<file path="src/rtl/maze_game_ctrl_pkg.sv">
// Shared types and constants for the maze game-flow controller.
package maze_pkg;

    typedef enum logic [1:0] {
        ST_IDLE = 2'd0,
        ST_PLAY = 2'd1,
        ST_WIN  = 2'd2,
        ST_LOSE = 2'd3
    } game_state_e;

    localparam logic [7:0] KEY_A     = 8'h04;
    localparam logic [7:0] KEY_D     = 8'h07;
    localparam logic [7:0] KEY_S     = 8'h16;
    localparam logic [7:0] KEY_W     = 8'h1A;
    localparam logic [7:0] KEY_SPACE = 8'h2C;
    localparam logic [7:0] KEY_P     = 8'h13;

    localparam int         DEF_FRAMES_PER_SEC = 60;
    localparam logic [7:0] DEF_TIME_LIMIT     = 8'd90;

    function automatic logic is_move_key(input logic [7:0] k);
        return (k == KEY_A) || (k == KEY_D) || (k == KEY_S) || (k == KEY_W);
    endfunction

endpackage

</file>
<file path="src/rtl/maze_game_ctrl_if.sv">
// Signal bundle between the game controller and keyboard/ball/HUD side.
interface maze_game_ctrl_if;
    logic       frame_clk;
    logic [7:0] keycode;
    logic [9:0] BallX;
    logic [9:0] BallY;
    logic [7:0] keycode_out;
    logic       ball_reset;
    logic       ended;
    logic [7:0] time_left;
    logic       won;
    logic       lost;
    logic [1:0] state;

    modport master (
        input  frame_clk, keycode, BallX, BallY,
        output keycode_out, ball_reset, ended, time_left, won, lost, state
    );

    modport slave (
        output frame_clk, keycode, BallX, BallY,
        input  keycode_out, ball_reset, ended, time_left, won, lost, state
    );
endinterface

</file>
<file path="src/rtl/maze_game_ctrl_frame_tick_sync.sv">
// Brings the VSync-rate frame_clk into the Clk domain as a one-cycle tick.
module frame_tick_sync (
    input  logic Clk,
    input  logic Reset,
    input  logic frame_clk,
    output logic tick
);
    logic sync1, sync2, sync3;

    always_ff @(posedge Clk) begin
        if (Reset) begin
            sync1 <= 1'b0;
            sync2 <= 1'b0;
            sync3 <= 1'b0;
            tick  <= 1'b0;
        end else begin
            sync1 <= frame_clk;
            sync2 <= sync1;
            sync3 <= sync2;
            tick  <= sync2 & ~sync3;
        end
    end
endmodule

</file>
<file path="src/rtl/maze_game_ctrl.sv">
// Round sequencer for the VGA maze: key gating, countdown, pickup/exit outcome.
// Optional feature: define MAZE_PAUSE_EN to add a 'P'-toggled pause inside PLAY.
module maze_game_ctrl
    import maze_pkg::*;
#(
    parameter int         FRAMES_PER_SEC = DEF_FRAMES_PER_SEC,
    parameter logic [7:0] TIME_LIMIT     = DEF_TIME_LIMIT,
    parameter logic [9:0] PICK_X1        = 10'd600,
    parameter logic [9:0] PICK_X2        = 10'd630,
    parameter logic [9:0] PICK_Y1        = 10'd440,
    parameter logic [9:0] PICK_Y2        = 10'd470,
    parameter logic [9:0] EXIT_Y         = 10'd8
) (
    input logic            Clk,
    input logic            Reset,
    maze_game_ctrl_if.master bus
);
    localparam int FCW = (FRAMES_PER_SEC > 1) ? $clog2(FRAMES_PER_SEC) : 1;

    logic tick;

    frame_tick_sync u_frame_tick_sync (
        .Clk       (Clk),
        .Reset     (Reset),
        .frame_clk (bus.frame_clk),
        .tick      (tick)
    );

    game_state_e    state_q, state_d;
    logic [7:0]     kc_q;
    logic [FCW-1:0] frame_cnt_q, frame_cnt_d;
    logic [7:0]     time_left_q, time_left_d;
    logic           ended_q, ended_d;
    logic           ball_reset_q, ball_reset_d;
    logic [7:0]     kc_out_q, kc_out_d;
    logic           won_q, won_d, lost_q, lost_d;
    logic           start_press, in_pick;
    logic           paused_q;

`ifdef MAZE_PAUSE_EN
    logic paused_d, p_press;
    assign p_press = (bus.keycode == KEY_P) && (kc_q != KEY_P);
`else
    assign paused_q = 1'b0;
`endif

    assign start_press = (bus.keycode == KEY_SPACE) && (kc_q != KEY_SPACE);
    assign in_pick     = (bus.BallX >= PICK_X1) && (bus.BallX <= PICK_X2) &&
                         (bus.BallY >= PICK_Y1) && (bus.BallY <= PICK_Y2);

    // Output flags are registered from the current state, so they trail
    // the state register by one Clk and ball_reset/forwarding switch together.
    always_comb begin
        state_d      = state_q;
        frame_cnt_d  = frame_cnt_q;
        time_left_d  = time_left_q;
        ended_d      = ended_q;
        ball_reset_d = (state_q == ST_IDLE);
        kc_out_d     = '0;
        won_d        = (state_q == ST_WIN);
        lost_d       = (state_q == ST_LOSE);
`ifdef MAZE_PAUSE_EN
        paused_d     = paused_q;
`endif
        unique case (state_q)
            ST_IDLE: begin
                frame_cnt_d = '0;
                time_left_d = TIME_LIMIT;
                ended_d     = 1'b0;
`ifdef MAZE_PAUSE_EN
                paused_d    = 1'b0;
`endif
                if (start_press) state_d = ST_PLAY;
            end
            ST_PLAY: begin
`ifdef MAZE_PAUSE_EN
                if (p_press) paused_d = ~paused_q;
`endif
                if (!paused_q) begin
                    if (is_move_key(bus.keycode)) kc_out_d = bus.keycode;
                    if (in_pick) ended_d = 1'b1;
                    if (tick) begin
                        if (frame_cnt_q == FCW'(FRAMES_PER_SEC - 1)) begin
                            frame_cnt_d = '0;
                            if (time_left_q != '0) time_left_d = time_left_q - 8'd1;
                        end else begin
                            frame_cnt_d = frame_cnt_q + FCW'(1);
                        end
                    end
                    if (ended_q && (bus.BallY < EXIT_Y)) state_d = ST_WIN;
                    else if (time_left_q == '0)          state_d = ST_LOSE;
                end
            end
            ST_WIN, ST_LOSE: begin
                if (start_press) state_d = ST_IDLE;
            end
            default: state_d = ST_IDLE;
        endcase
    end

    always_ff @(posedge Clk) begin
        if (Reset) begin
            state_q      <= ST_IDLE;
            kc_q         <= '0;
            frame_cnt_q  <= '0;
            time_left_q  <= TIME_LIMIT;
            ended_q      <= 1'b0;
            ball_reset_q <= 1'b1;
            kc_out_q     <= '0;
            won_q        <= 1'b0;
            lost_q       <= 1'b0;
        end else begin
            state_q      <= state_d;
            kc_q         <= bus.keycode;
            frame_cnt_q  <= frame_cnt_d;
            time_left_q  <= time_left_d;
            ended_q      <= ended_d;
            ball_reset_q <= ball_reset_d;
            kc_out_q     <= kc_out_d;
            won_q        <= won_d;
            lost_q       <= lost_d;
        end
    end

`ifdef MAZE_PAUSE_EN
    always_ff @(posedge Clk) begin
        if (Reset) paused_q <= 1'b0;
        else       paused_q <= paused_d;
    end
`endif

    assign bus.state       = state_q;
    assign bus.keycode_out = kc_out_q;
    assign bus.ball_reset  = ball_reset_q;
    assign bus.ended       = ended_q;
    assign bus.time_left   = time_left_q;
    assign bus.won         = won_q;
    assign bus.lost        = lost_q;

endmodule

</file>
<file path="src/flat_wrapper.sv">
// flat-port wrapper written by rule: the top's interface ports become plain ports
module maze_game_ctrl_flat import maze_pkg::*;
#(
    parameter int         FRAMES_PER_SEC = DEF_FRAMES_PER_SEC,
    parameter logic [7:0] TIME_LIMIT     = DEF_TIME_LIMIT,
    parameter logic [9:0] PICK_X1        = 10'd600,
    parameter logic [9:0] PICK_X2        = 10'd630,
    parameter logic [9:0] PICK_Y1        = 10'd440,
    parameter logic [9:0] PICK_Y2        = 10'd470,
    parameter logic [9:0] EXIT_Y         = 10'd8
)
  (Clk, Reset, bus_frame_clk, bus_keycode, bus_BallX, bus_BallY, bus_keycode_out, bus_ball_reset, bus_ended, bus_time_left, bus_won, bus_lost, bus_state);
  maze_game_ctrl_if bus_i ();
  input logic Clk;
  input logic Reset;
  input wire logic [$bits(bus_i.frame_clk)-1:0] bus_frame_clk;
  input wire logic [$bits(bus_i.keycode)-1:0] bus_keycode;
  input wire logic [$bits(bus_i.BallX)-1:0] bus_BallX;
  input wire logic [$bits(bus_i.BallY)-1:0] bus_BallY;
  output wire logic [$bits(bus_i.keycode_out)-1:0] bus_keycode_out;
  output wire logic [$bits(bus_i.ball_reset)-1:0] bus_ball_reset;
  output wire logic [$bits(bus_i.ended)-1:0] bus_ended;
  output wire logic [$bits(bus_i.time_left)-1:0] bus_time_left;
  output wire logic [$bits(bus_i.won)-1:0] bus_won;
  output wire logic [$bits(bus_i.lost)-1:0] bus_lost;
  output wire logic [$bits(bus_i.state)-1:0] bus_state;
  assign bus_i.frame_clk = bus_frame_clk;
  assign bus_i.keycode = bus_keycode;
  assign bus_i.BallX = bus_BallX;
  assign bus_i.BallY = bus_BallY;
  assign bus_keycode_out = bus_i.keycode_out;
  assign bus_ball_reset = bus_i.ball_reset;
  assign bus_ended = bus_i.ended;
  assign bus_time_left = bus_i.time_left;
  assign bus_won = bus_i.won;
  assign bus_lost = bus_i.lost;
  assign bus_state = bus_i.state;
  maze_game_ctrl #(.FRAMES_PER_SEC(FRAMES_PER_SEC), .TIME_LIMIT(TIME_LIMIT), .PICK_X1(PICK_X1), .PICK_X2(PICK_X2), .PICK_Y1(PICK_Y1), .PICK_Y2(PICK_Y2), .EXIT_Y(EXIT_Y)) u_core (.Clk(Clk), .Reset(Reset), .bus(bus_i));
endmodule
</file>
<file path="config.mk">
export PLATFORM = asap7
export DESIGN_NAME = maze_game_ctrl_flat
export DESIGN_NICKNAME = d
export VERILOG_FILES = /design/src/rtl/maze_game_ctrl_pkg.sv /design/src/rtl/maze_game_ctrl_if.sv /design/src/rtl/maze_game_ctrl_frame_tick_sync.sv /design/src/rtl/maze_game_ctrl.sv /design/src/flat_wrapper.sv
export SDC_FILE = /design/constraint.sdc
export NUM_CORES = 1
export LEC_CHECK = 0
export ABC_CLOCK_PERIOD_IN_PS = 667
export BUFFER_PORTS_ARGS = -buffer_cell BUFx4_ASAP7_75t_R
export CORE_UTILIZATION = 45
export CORNER = TC
export CTS_BUF_LIST = BUFx8_ASAP7_75t_R
export DETAILED_ROUTE_END_ITERATION = 7
export GPL_ROUTABILITY_DRIVEN = 0
export PLACE_DENSITY = 0.8
export SYNTH_ARGS = -nofsm -noshare
export SYNTH_HDL_FRONTEND = slang
export SYNTH_SLANG_ARGS = --single-unit
</file>
<file path="constraint.sdc">
# times in ps, capacitances in fF
create_clock -name Clk -period 667 [get_ports Clk]
set_input_delay 100.05 -clock Clk [delete_from_list [all_inputs] [get_ports Clk]]
set_output_delay 100.05 -clock Clk [all_outputs]
set_load 10 [all_outputs]
</file>
==> flow_summary_export.csv, run 1 <==
group,metric,value,unit
timing,holdWs,50.0,ps
timing,fin_tns_setup,0,ps
clocking,cts_tree,"done",
setup_path,critPathKind,"reg -> out",
floorplanning,row_count,28,
finish,nNetsFinal,298,
synthesis,ys.flop_type,"DFFHQNx1",
clocking,ctsResizeCount,0,
routing,m4_length,46,um
placement,dp_hpwl,372,um
routing,first_pass_iters,4,
synthesis,synth_cells,210,
synthesis,synth-seq-cells,40,
grt,grt_pass1_wl,792,um
synthesis,avgSynthCellArea,0.125,sq um
floorplanning,core_area,57.6,sq um
setup_path,cp-start-kind,"flop",
clocking,root_buffer,"BUFx8",
synthesis,synth_top_area_cell,"DFFHQNx1",
timing,hold_viol_final,0,
synthesis,synth_compound_area_frac,0.170,
routing,wl_per_cell,1.46,um
routing,drtIter0Drc,50,
status,status,"completed",
power_and_ir_drop,pwr_density_cell,4070,nW/um^2
setup_path,end_kind,"primary output",
routing,drc_errors,0,
synthesis,synth.area.top_cells,"DFFHQNx1 44%, AND2x2 7.3%, INVx1 6.5%",
timing,max_freq,2990,MHz
clocking,post-cts-setup-buffers,0,
timing,slew_violations,0,
routing,drtAntennaViolNets,0,
synthesis,ys_seq_area_frac,0.443,
routing,routed_wl,472,um
routing,m2_length,174,um
hold_path,hold_depth,1,
synthesis,synth_comb_area_leader,"simple AND/OR/NAND/NOR gates",
clocking,cts_made_buffers,5,
finish,drive_gt1_frac,0.407,
timing,tightest_slew,116,ps
timing,rsz0062_at_grt,"no",
synthesis,synth_area,26.3,sq um
grt,track_usage,0.0677,
clocking,htree_levels,2,
clocking,clock-sinks,40,
placement,port_buffers,52,
floorplanning,die_height,9.65,um
hold_path,hold_class,"reg -> reg",
run,drv_cap,0,
grt,grt_start_max_net_pins,19,
timing,finalSetupViolations,0,
clocking,insertion_delay,48,ps
synthesis,ys_types,29,
timing,clock-skew-final,2.13,ps
clocking,clockBufferDepth,2,
synthesis,yosys.area_share.xor_xnor,0.0183,
routing,m3WireLength,220,um
setup_path,reg2reg_depth,5,
routing,vias,1934,
timing,min_period,334,ps
setup_path,required,567,ps
clocking,cts_hold_buffers,0,
clocking,clkTransAtPathRegs,16,ps
routing,vias_per_cell,5.97,
synthesis,yosysWarnings,1,
grt,grt_pass1_vias,1919,
finish,num_antenna_cells,0,
timing,post-route-period-util,0.501,
setup_path,cp_max_fo,14,
finish,layout-area-overhead-vs-synth,30.0,%
synthesis,async_reset_ff_frac,0,
synthesis,synthSimpleGateAreaFrac,0.287,
grt,grt-ovfl-total,0,
synthesis,synthMostInstantiatedCell,"DFFHQNx1",
setup_path,crit_arrival,234,ps
floorplanning,dieArea,93.1,sq um
power_and_ir_drop,vdd_ir_drop_max,1100,uV
floorplanning,start_util,0.457,
power_and_ir_drop,leakage,33.6,nW
floorplanning,die_w,9.65,um
floorplanning,io-pin-count,53,
timing,max-slew-margin-rel,0.639,
synthesis,synth_common_cells,"40 x DFFHQNx1, 39 x INVx1, 22 x AND2x2",
synthesis,synth.top_cell.area_share,0.443,
synthesis,synth-adder-area-share,0,
-- path summary, 6_finish.rpt --
path	to	slack, ps	start
setup / recovery	bus_state[1]	333	u_core.bus.state[1]$_SDFFE_PP0P_
hold / removal	u_core.u_frame_tick_sync.sync2$_SDFF_PP0_	50	u_core.u_frame_tick_sync.sync1$_SDFF_PP0_
setup reg to reg	u_core.bus.time_left[3]$_SDFFE_PP1P_	353	u_core.bus.state[1]$_SDFFE_PP0P_
hold reg to reg	u_core.u_frame_tick_sync.sync2$_SDFF_PP0_	50	u_core.u_frame_tick_sync.sync1$_SDFF_PP0_
-- routing by layer --
metal,global-route usage,vias to the layer above,share of wire
M5,0.0331,0,0.064
M2,0.131,975,0.37
M7,0,-,0
M3,0.134,104,0.47
M4,0.0349,35,0.097
M1,-,820,-
M6,0,0,0
-- worst max-delay path, cell delays in order (launching register included) --
cell	delay, ps
DFFHQNx1	98
INVx2	37
BUFx4	48
-- registers in the layout (all words and copies together) (netlist names), 2 cells and up --
signal	cells
u_core.bus.time_left	8
u_core.kc_q	8
u_core.frame_cnt_q	6
u_core.bus.state	2
u_core.bus.keycode_out	8
-- cell families (layout without fill, tap and decap cells) --
logic type / after synthesis / in the layout
and+or+nand+nor: 81 / 81
buffers and inverters: 45 / 101
AOI/OAI and AO/OA: 40 / 40
DFF: 40 / 40
xor gates and xnor gates: 3 / 3
other: 1 / 3
-- layout make-up --
| cell class | count | area, sq um |
|---|---|---|
| tie | 3 | 0.131 |
| timing repair buffer | 52 | 5.31 |
| tap | 56 | 1.63 |
| multi-input combinational | 124 | 12.5 |
| clock inverter | 2 | 0.117 |
| clock buffer | 6 | 1.05 |
| fill | 314 | 23.3 |
| inverter | 41 | 1.82 |
| sequential | 40 | 11.7 |
-- report_power, final --
part / internal [mW] / leakage, nW / switching, mW
clock: 0.0313 / 1.53 / 0.0234
combinational: 0.00680 / 23.2 / 0.00541
sequential: 0.0719 / 8.83 / 0.000463
total: 0.110 / 33.6 / 0.0293
-- per-stage QoR --
| step | worst slack (ps) | instance area, sq um | util | std cells | power [mW] |
|---|---|---|---|---|---|
| final | 333 | 34.2 | 0.594 | 324 | 0.139 |
| after detailed placement | 359 | 33.1 | 0.574 | 316 | 0.0869 |
| after global routing | 324 | 34.2 | 0.594 | 324 | 0.142 |
| after CTS | 335 | 34.2 | 0.594 | 324 | 0.140 |
| after global placement | 363 | 33.1 | 0.574 | 316 | 0.0868 |
| after floorplan | 378 | 26.4 | - | 212 | 0.0800 |
-- layout by cell type, fill, tap and decap left out, types with 8 or more instances in the layout --
| cell | netlist | final |
|---|---|---|
| AND2x2 | 22 | 22 |
| AND3x1 | 15 | 15 |
| AO21x1 | 8 | 8 |
| BUFx4 | 0 | 52 |
| DFFHQNx1 | 40 | 40 |
| INVx1 | 39 | 39 |
| NOR2x1 | 10 | 10 |
| OA21x2 | 11 | 11 |
| OR3x1 | 8 | 8 |
(Power assumes the default switching activity.)
==> inputs of run 2 (changes only) <==
--- a/config.mk
+++ b/config.mk
@@ -5,7 +5,7 @@
 export SDC_FILE = /design/constraint.sdc
 export NUM_CORES = 1
 export LEC_CHECK = 0
-export ABC_CLOCK_PERIOD_IN_PS = 667
+export ABC_CLOCK_PERIOD_IN_PS = 330
 export BUFFER_PORTS_ARGS = -buffer_cell BUFx4_ASAP7_75t_R
 export CORE_UTILIZATION = 45
 export CORNER = TC
==> constraint.sdc (replaced) <==
# times in ps, capacitances in fF
create_clock -name Clk -period 330 [get_ports Clk]
set_input_delay 49.5 -clock Clk [delete_from_list [all_inputs] [get_ports Clk]]
set_output_delay 49.5 -clock Clk [all_outputs]
set_load 10 [all_outputs]
==> run 2 against run 1 <==
Compared with the run above: non-clock buffer count grew 4; first-iteration DRC count is 62% lower; sequential share of layout area decreased by 0.20 points; combinational power up 110%; power increased by 96%; critical endpoint is now u_core.bus.time_left[3]$_SDFFE_PP1P_; highest routed layer unchanged.
==> flow_summary_export.csv, run 2 (synthesis results as in run 1) <==
group,metric,value,unit
clocking,clockBufferDepth,2,
setup_path,end_kind,"flop",
timing,slew_violations,0,
hold_path,hold_path_end,"u_core.u_frame_tick_sync.sync1$_SDFF_PP0_",
routing,first_pass_iters,2,
placement,dpl_worst_slack,37.8,ps
timing,max_freq,3380,MHz
clocking,htree_levels,2,
clocking,clock-sinks,40,
power_and_ir_drop,pwr_density_cell,7930,nW/um^2
power_and_ir_drop,total_power,273,uW
finish,layout_commonest_cell,"BUFx4",
clocking,insertion_delay,47,ps
finish,drive_gt1_frac,0.413,
setup_path,path_cells,"OR4x1, OR5x1, AO21x2, OR5x1, AO21x2",
floorplanning,row_count,28,
grt,grt_start_max_net_pins,16,
timing,setup_ws,34.1,ps
setup_path,reg2reg_depth,5,
setup_path,cp_max_fo,6,
run,drv_cap,0,
finish,fin_util,0.598,
floorplanning,core_area,57.6,sq um
power_and_ir_drop,vdd_ir_drop_max,2380,uV
hold_path,hold_class,"in -> reg",
setup_path,critPathKind,"reg -> reg",
finish,num_antenna_cells,0,
routing,m4_length,45,um
timing,clock-skew-final,2.08,ps
timing,post-route-period-util,0.897,
power_and_ir_drop,leakage,34.1,nW
timing,rsz0062_at_grt,"no",
clocking,post-cts-setup-buffers,0,
placement,dp_hpwl,379,um
floorplanning,die_w,9.65,um
clocking,cts_tree,"done",
finish,fin_area,34.4,sq um
setup_path,cp-start-kind,"flop",
floorplanning,die_height,9.65,um
setup_path,r2r_slack,34,ps
finish,stdcell_count,327,
clocking,ctsResizeCount,0,
hold_path,hold_depth,2,
grt,grt_pass1_vias,1971,
setup_path,timing.rr.end,"u_core.bus.time_left[3]$_SDFFE_PP1P_",
routing,drtAntennaViolNets,0,
setup_path,reg2reg_from,"u_core.frame_cnt_q[3]$_SDFFE_PP0P_",
routing,vias_per_cell,5.93,
setup_path,crit_arrival,339,ps
grt,track_usage,0.0688,
hold_path,min_from,"bus_frame_clk",
routing,vias,1938,
clocking,cts_hold_buffers,0,
timing,tightest_slew,73.1,ps
routing,drc_errors,0,
floorplanning,dieArea,93.1,sq um
timing,hold_viol_final,0,
finish,fillers,310,
clocking,cts_made_buffers,5,
timing,holdWs,28.2,ps
routing,m3WireLength,227,um
routing,routed_wl,473,um
timing,finalSetupViolations,0,
grt,grt-ovfl-total,0,
setup_path,max_stage_delay,64,ps
placement,placed_area,33.4,sq um
setup_path,slowest_stage,"DFFHQNx1",
setup_path,required,373,ps
clocking,clkTransAtPathRegs,16,ps
finish,final_cell_mix,"52 x BUFx4, 40 x DFFHQNx1, 39 x INVx1, 22 x AND2x2, 15 x AND3x1",
finish,nNetsFinal,302,
finish,layout-area-overhead-vs-synth,30.8,%
placement,dpl.cell_count,320,
clocking,root_buffer,"BUFx8",
floorplanning,start_util,0.457,
status,status,"completed",
routing,wl_per_cell,1.45,um
floorplanning,io-pin-count,53,
routing,m2_length,170,um
timing,min_period,296,ps
grt,grt_pass1_wl,804,um
placement,port_buffers,52,
timing,max-slew-margin-rel,0.772,
timing,fin_tns_setup,0,ps
routing,drtIter0Drc,19,
run 2: changes by cell type in the layout (fill, tap and decap cells not counted), sizes merged:
cell  before  now
BUF       58   61
run 2: worst max path at each step:
stage | start | end | slack [ps]
after floorplan | u_core.frame_cnt_q[1]$_SDFFE_PP0P_ | u_core.bus.time_left[3]$_SDFFE_PP1P_ | 41
after global placement | u_core.frame_cnt_q[3]$_SDFFE_PP0P_ | u_core.bus.time_left[3]$_SDFFE_PP1P_ | 41
after detailed placement | u_core.frame_cnt_q[3]$_SDFFE_PP0P_ | u_core.bus.time_left[3]$_SDFFE_PP1P_ | 38
after CTS | u_core.frame_cnt_q[3]$_SDFFE_PP0P_ | u_core.bus.time_left[3]$_SDFFE_PP1P_ | 34
after global routing | u_core.frame_cnt_q[3]$_SDFFE_PP0P_ | u_core.bus.time_left[3]$_SDFFE_PP1P_ | 25
final | u_core.frame_cnt_q[3]$_SDFFE_PP0P_ | u_core.bus.time_left[3]$_SDFFE_PP1P_ | 34
run 2: report_power, final:
group	leakage (nW)	internal (mW)	switching [mW]	total [mW]
registers	8.83	0.145	0.000886	0.146
clock network	1.35	0.0541	0.0475	0.102
logic	23.9	0.0140	0.0111	0.0251
run 2: worst max-delay path, delay by kind of cell, from the launching register on:
family	cells	cell delay (ps)
simple gates	3	162
flops	1	64
compound gates	2	64
run 2: final cells by class:
| cell class | count | area (sq um) | share of cell area |
|---|---|---|---|
| inverter | 41 | 1.82 | 0.0529 |
| multi-input combinational | 124 | 12.5 | 0.363 |
| clock inverter | 2 | 0.146 | 0.00424 |
| clock buffer | 5 | 0.875 | 0.0254 |
| tie | 3 | 0.131 | 0.00381 |
| sequential | 40 | 11.7 | 0.339 |
| timing repair buffer | 56 | 5.66 | 0.164 |
| tap | 56 | 1.63 | 0.0474 |
run 2: layer usage:
metal | GRT usage | share of wire | vias to the layer above
M1 | - | - | 827
M2 | 0.141 | 0.36 | 975
M4 | 0.0295 | 0.095 | 35
M7 | 0 | 0 | -
M6 | 0 | 0 | 0
M3 | 0.132 | 0.48 | 101
M5 | 0.0350 | 0.063 | 0
==> inputs of run 3 (changes only) <==
--- a/config.mk
+++ b/config.mk
@@ -5,14 +5,14 @@
 export SDC_FILE = /design/constraint.sdc
 export NUM_CORES = 1
 export LEC_CHECK = 0
-export ABC_CLOCK_PERIOD_IN_PS = 330
+export ABC_CLOCK_PERIOD_IN_PS = 360
 export BUFFER_PORTS_ARGS = -buffer_cell BUFx4_ASAP7_75t_R
 export CORE_UTILIZATION = 45
 export CORNER = TC
 export CTS_BUF_LIST = BUFx8_ASAP7_75t_R
 export DETAILED_ROUTE_END_ITERATION = 7
 export GPL_ROUTABILITY_DRIVEN = 0
-export PLACE_DENSITY = 0.8
+export PLACE_DENSITY = 0.72
 export SYNTH_ARGS = -nofsm -noshare
 export SYNTH_HDL_FRONTEND = slang
 export SYNTH_SLANG_ARGS = --single-unit
==> constraint.sdc (replaced) <==
# times in ps, capacitances in fF
create_clock -name Clk -period 360 [get_ports Clk]
set_input_delay 54 -clock Clk [delete_from_list [all_inputs] [get_ports Clk]]
set_output_delay 54 -clock Clk [all_outputs]
set_load 10 [all_outputs]
==> run 3 against run 2 <==
Compared with the run above: non-clock buffer count is the same; critical endpoint unchanged; sequential power down 8%; critical path type unchanged; highest routed layer unchanged; power down 5.2%; register-to-register slack improved by 22 ps; clock power hardly changed; count of clock-buffer cells in the layout increased by 1.
==> flow_summary_export.csv, run 3 (synthesis results as in run 1) <==
group,metric,value,unit
run,drv_cap,0,
clocking,insertion_delay,48,ps
grt,track_usage,0.0653,
power_and_ir_drop,seqPwrFrac,0.518,
power_and_ir_drop,combPwrFrac,0.089,
setup_path,crit_arrival,348,ps
power_and_ir_drop,switching_power,54.8,uW
clocking,ctsResizeCount,0,
setup_path,critPathKind,"reg -> reg",
setup_path,max_stage_delay,70,ps
setup_path,slowest_stage,"DFFHQNx1",
status,status,"completed",
clocking,cts_hold_buffers,0,
setup_path,cp-start-kind,"flop",
floorplanning,dieArea,93.1,sq um
routing,first_pass_iters,3,
grt,grt_pass1_vias,1836,
setup_path,end_kind,"flop",
routing,m3WireLength,209,um
placement,dp_hpwl,372,um
routing,vias,1953,
timing,max-slew-margin-rel,0.754,
floorplanning,die_w,9.65,um
clocking,post-cts-setup-buffers,0,
power_and_ir_drop,switching_share,0.212,
routing,wl_per_cell,1.43,um
power_and_ir_drop,vdd_ir_drop_max,1950,uV
timing,min_period,304,ps
grt,grt-ovfl-total,0,
grt,grt_pass1_wl,760,um
clocking,clockBufferDepth,2,
hold_path,hold_class,"in -> reg",
routing,drtAntennaViolNets,0,
finish,layout_commonest_cell,"BUFx4",
setup_path,cp_max_fo,6,
placement,port_buffers,52,
floorplanning,core_area,57.6,sq um
timing,setup_ws,56.2,ps
timing,fin_tns_setup,0,ps
power_and_ir_drop,power.internal,204,uW
clocking,cts_tree,"done",
routing,m2_length,181,um
floorplanning,row_count,28,
clocking,htree_levels,2,
setup_path,required,404,ps
power_and_ir_drop,leakage,34.3,nW
timing,max_freq,3290,MHz
floorplanning,start_util,0.457,
routing,vias_per_cell,5.95,
clocking,clock-sinks,40,
timing,finalSetupViolations,0,
clocking,root_buffer,"BUFx8",
timing,rsz0062_at_grt,"no",
setup_path,path_cells,"OR4x1, OR5x1, AO21x2, OR5x1, AO21x2",
power_and_ir_drop,pwr_density_cell,7480,nW/um^2
floorplanning,io-pin-count,53,
timing,tightest_slew,78.8,ps
finish,fin_util,0.601,
power_and_ir_drop,p_clk_frac,0.394,
grt,grt_start_max_net_pins,18,
routing,m4_length,54,um
floorplanning,die_height,9.65,um
finish,drive_gt1_frac,0.415,
routing,drc_errors,0,
finish,num_antenna_cells,0,
setup_path,path_delay_family,"simple AND/OR/NAND/NOR gates",
setup_path,crit_buf_inv,0,
routing,routed_wl,469,um
finish,nNetsFinal,302,
timing,post-route-period-util,0.844,
clocking,clkTransAtPathRegs,16,ps
clocking,cts_made_buffers,5,
placement,dpl_worst_slack,60.0,ps
finish,layout-area-overhead-vs-synth,31.4,%
timing,hold_viol_final,0,
routing,drtIter0Drc,23,
timing,slew_violations,0,
finish,final_cell_mix,"52 x BUFx4, 40 x DFFHQNx1, 39 x INVx1, 22 x AND2x2, 15 x AND3x1",
timing,clock-skew-final,2.19,ps
power_and_ir_drop,total_power,259,uW
finish,fillers,298,
run 3: changes by cell type in the layout (fill, tap and decap cells not counted), sizes merged:
cell  change
BUF       +1
run 3: routing by layer:
metal,GRT usage,part of all wire
M2,0.131,0.39
M7,0,0
M3,0.120,0.45
M6,0,0
M5,0.0312,0.051
M4,0.0404,0.12
run 3: worst paths after layout:
kind | from | endpoint | slack, ps | cells after the start
max | u_core.frame_cnt_q[1]$_SDFFE_PP0P_ | u_core.bus.time_left[3]$_SDFFE_PP1P_ | 56 | 5
min | bus_frame_clk | u_core.u_frame_tick_sync.sync1$_SDFF_PP0_ | 32 | 2
max reg2reg | u_core.frame_cnt_q[1]$_SDFFE_PP0P_ | u_core.bus.time_left[3]$_SDFFE_PP1P_ | 56 | 5
min reg2reg | u_core.u_frame_tick_sync.sync1$_SDFF_PP0_ | u_core.u_frame_tick_sync.sync2$_SDFF_PP0_ | 50 | 1
run 3: power groups by stage:
| stage | clock [mW] | combinational, mW | sequential, mW |
|---|---|---|---|
| after global placement | 0 | 0.0229 | 0.138 |
| final | 0.102 | 0.0229 | 0.134 |
| after floorplan | 0 | 0.0102 | 0.138 |
| after global routing | 0.106 | 0.0239 | 0.134 |
| after CTS | 0.103 | 0.0230 | 0.134 |
| after detailed placement | 0 | 0.0230 | 0.138 |
run 3: worst register-to-register path: stages, from the launching register on:
cell and delay [ps]:
DFFHQNx1 70, OR4x1 52, OR5x1 65, AO21x2 40, OR5x1 49, AO21x2 25
run 3: stage by stage:
| step | hold slack, ps | instances | cell area, sq um |
|---|---|---|---|
| detailed placement | 49.6 | 320 | 33.4 |
| floorplan | 48.8 | 212 | 26.4 |
| CTS | 32.4 | 328 | 34.6 |
| global placement | 50.3 | 320 | 33.4 |
| global route | 31.6 | 328 | 34.6 |
| finish | 32.4 | 328 | 34.6 |
run 3: cell type report:
class	instances	area, sq um	share of cell area
Clock buffer	6	1.05	0.0304
Clock inverter	2	0.117	0.00337
Inverter	41	1.82	0.0527
Multi-Input combinational cell	124	12.5	0.361
Sequential cell	40	11.7	0.337
Tap cell	56	1.63	0.0472
Tie cell	3	0.131	0.00380
Timing Repair Buffer	56	5.66	0.164
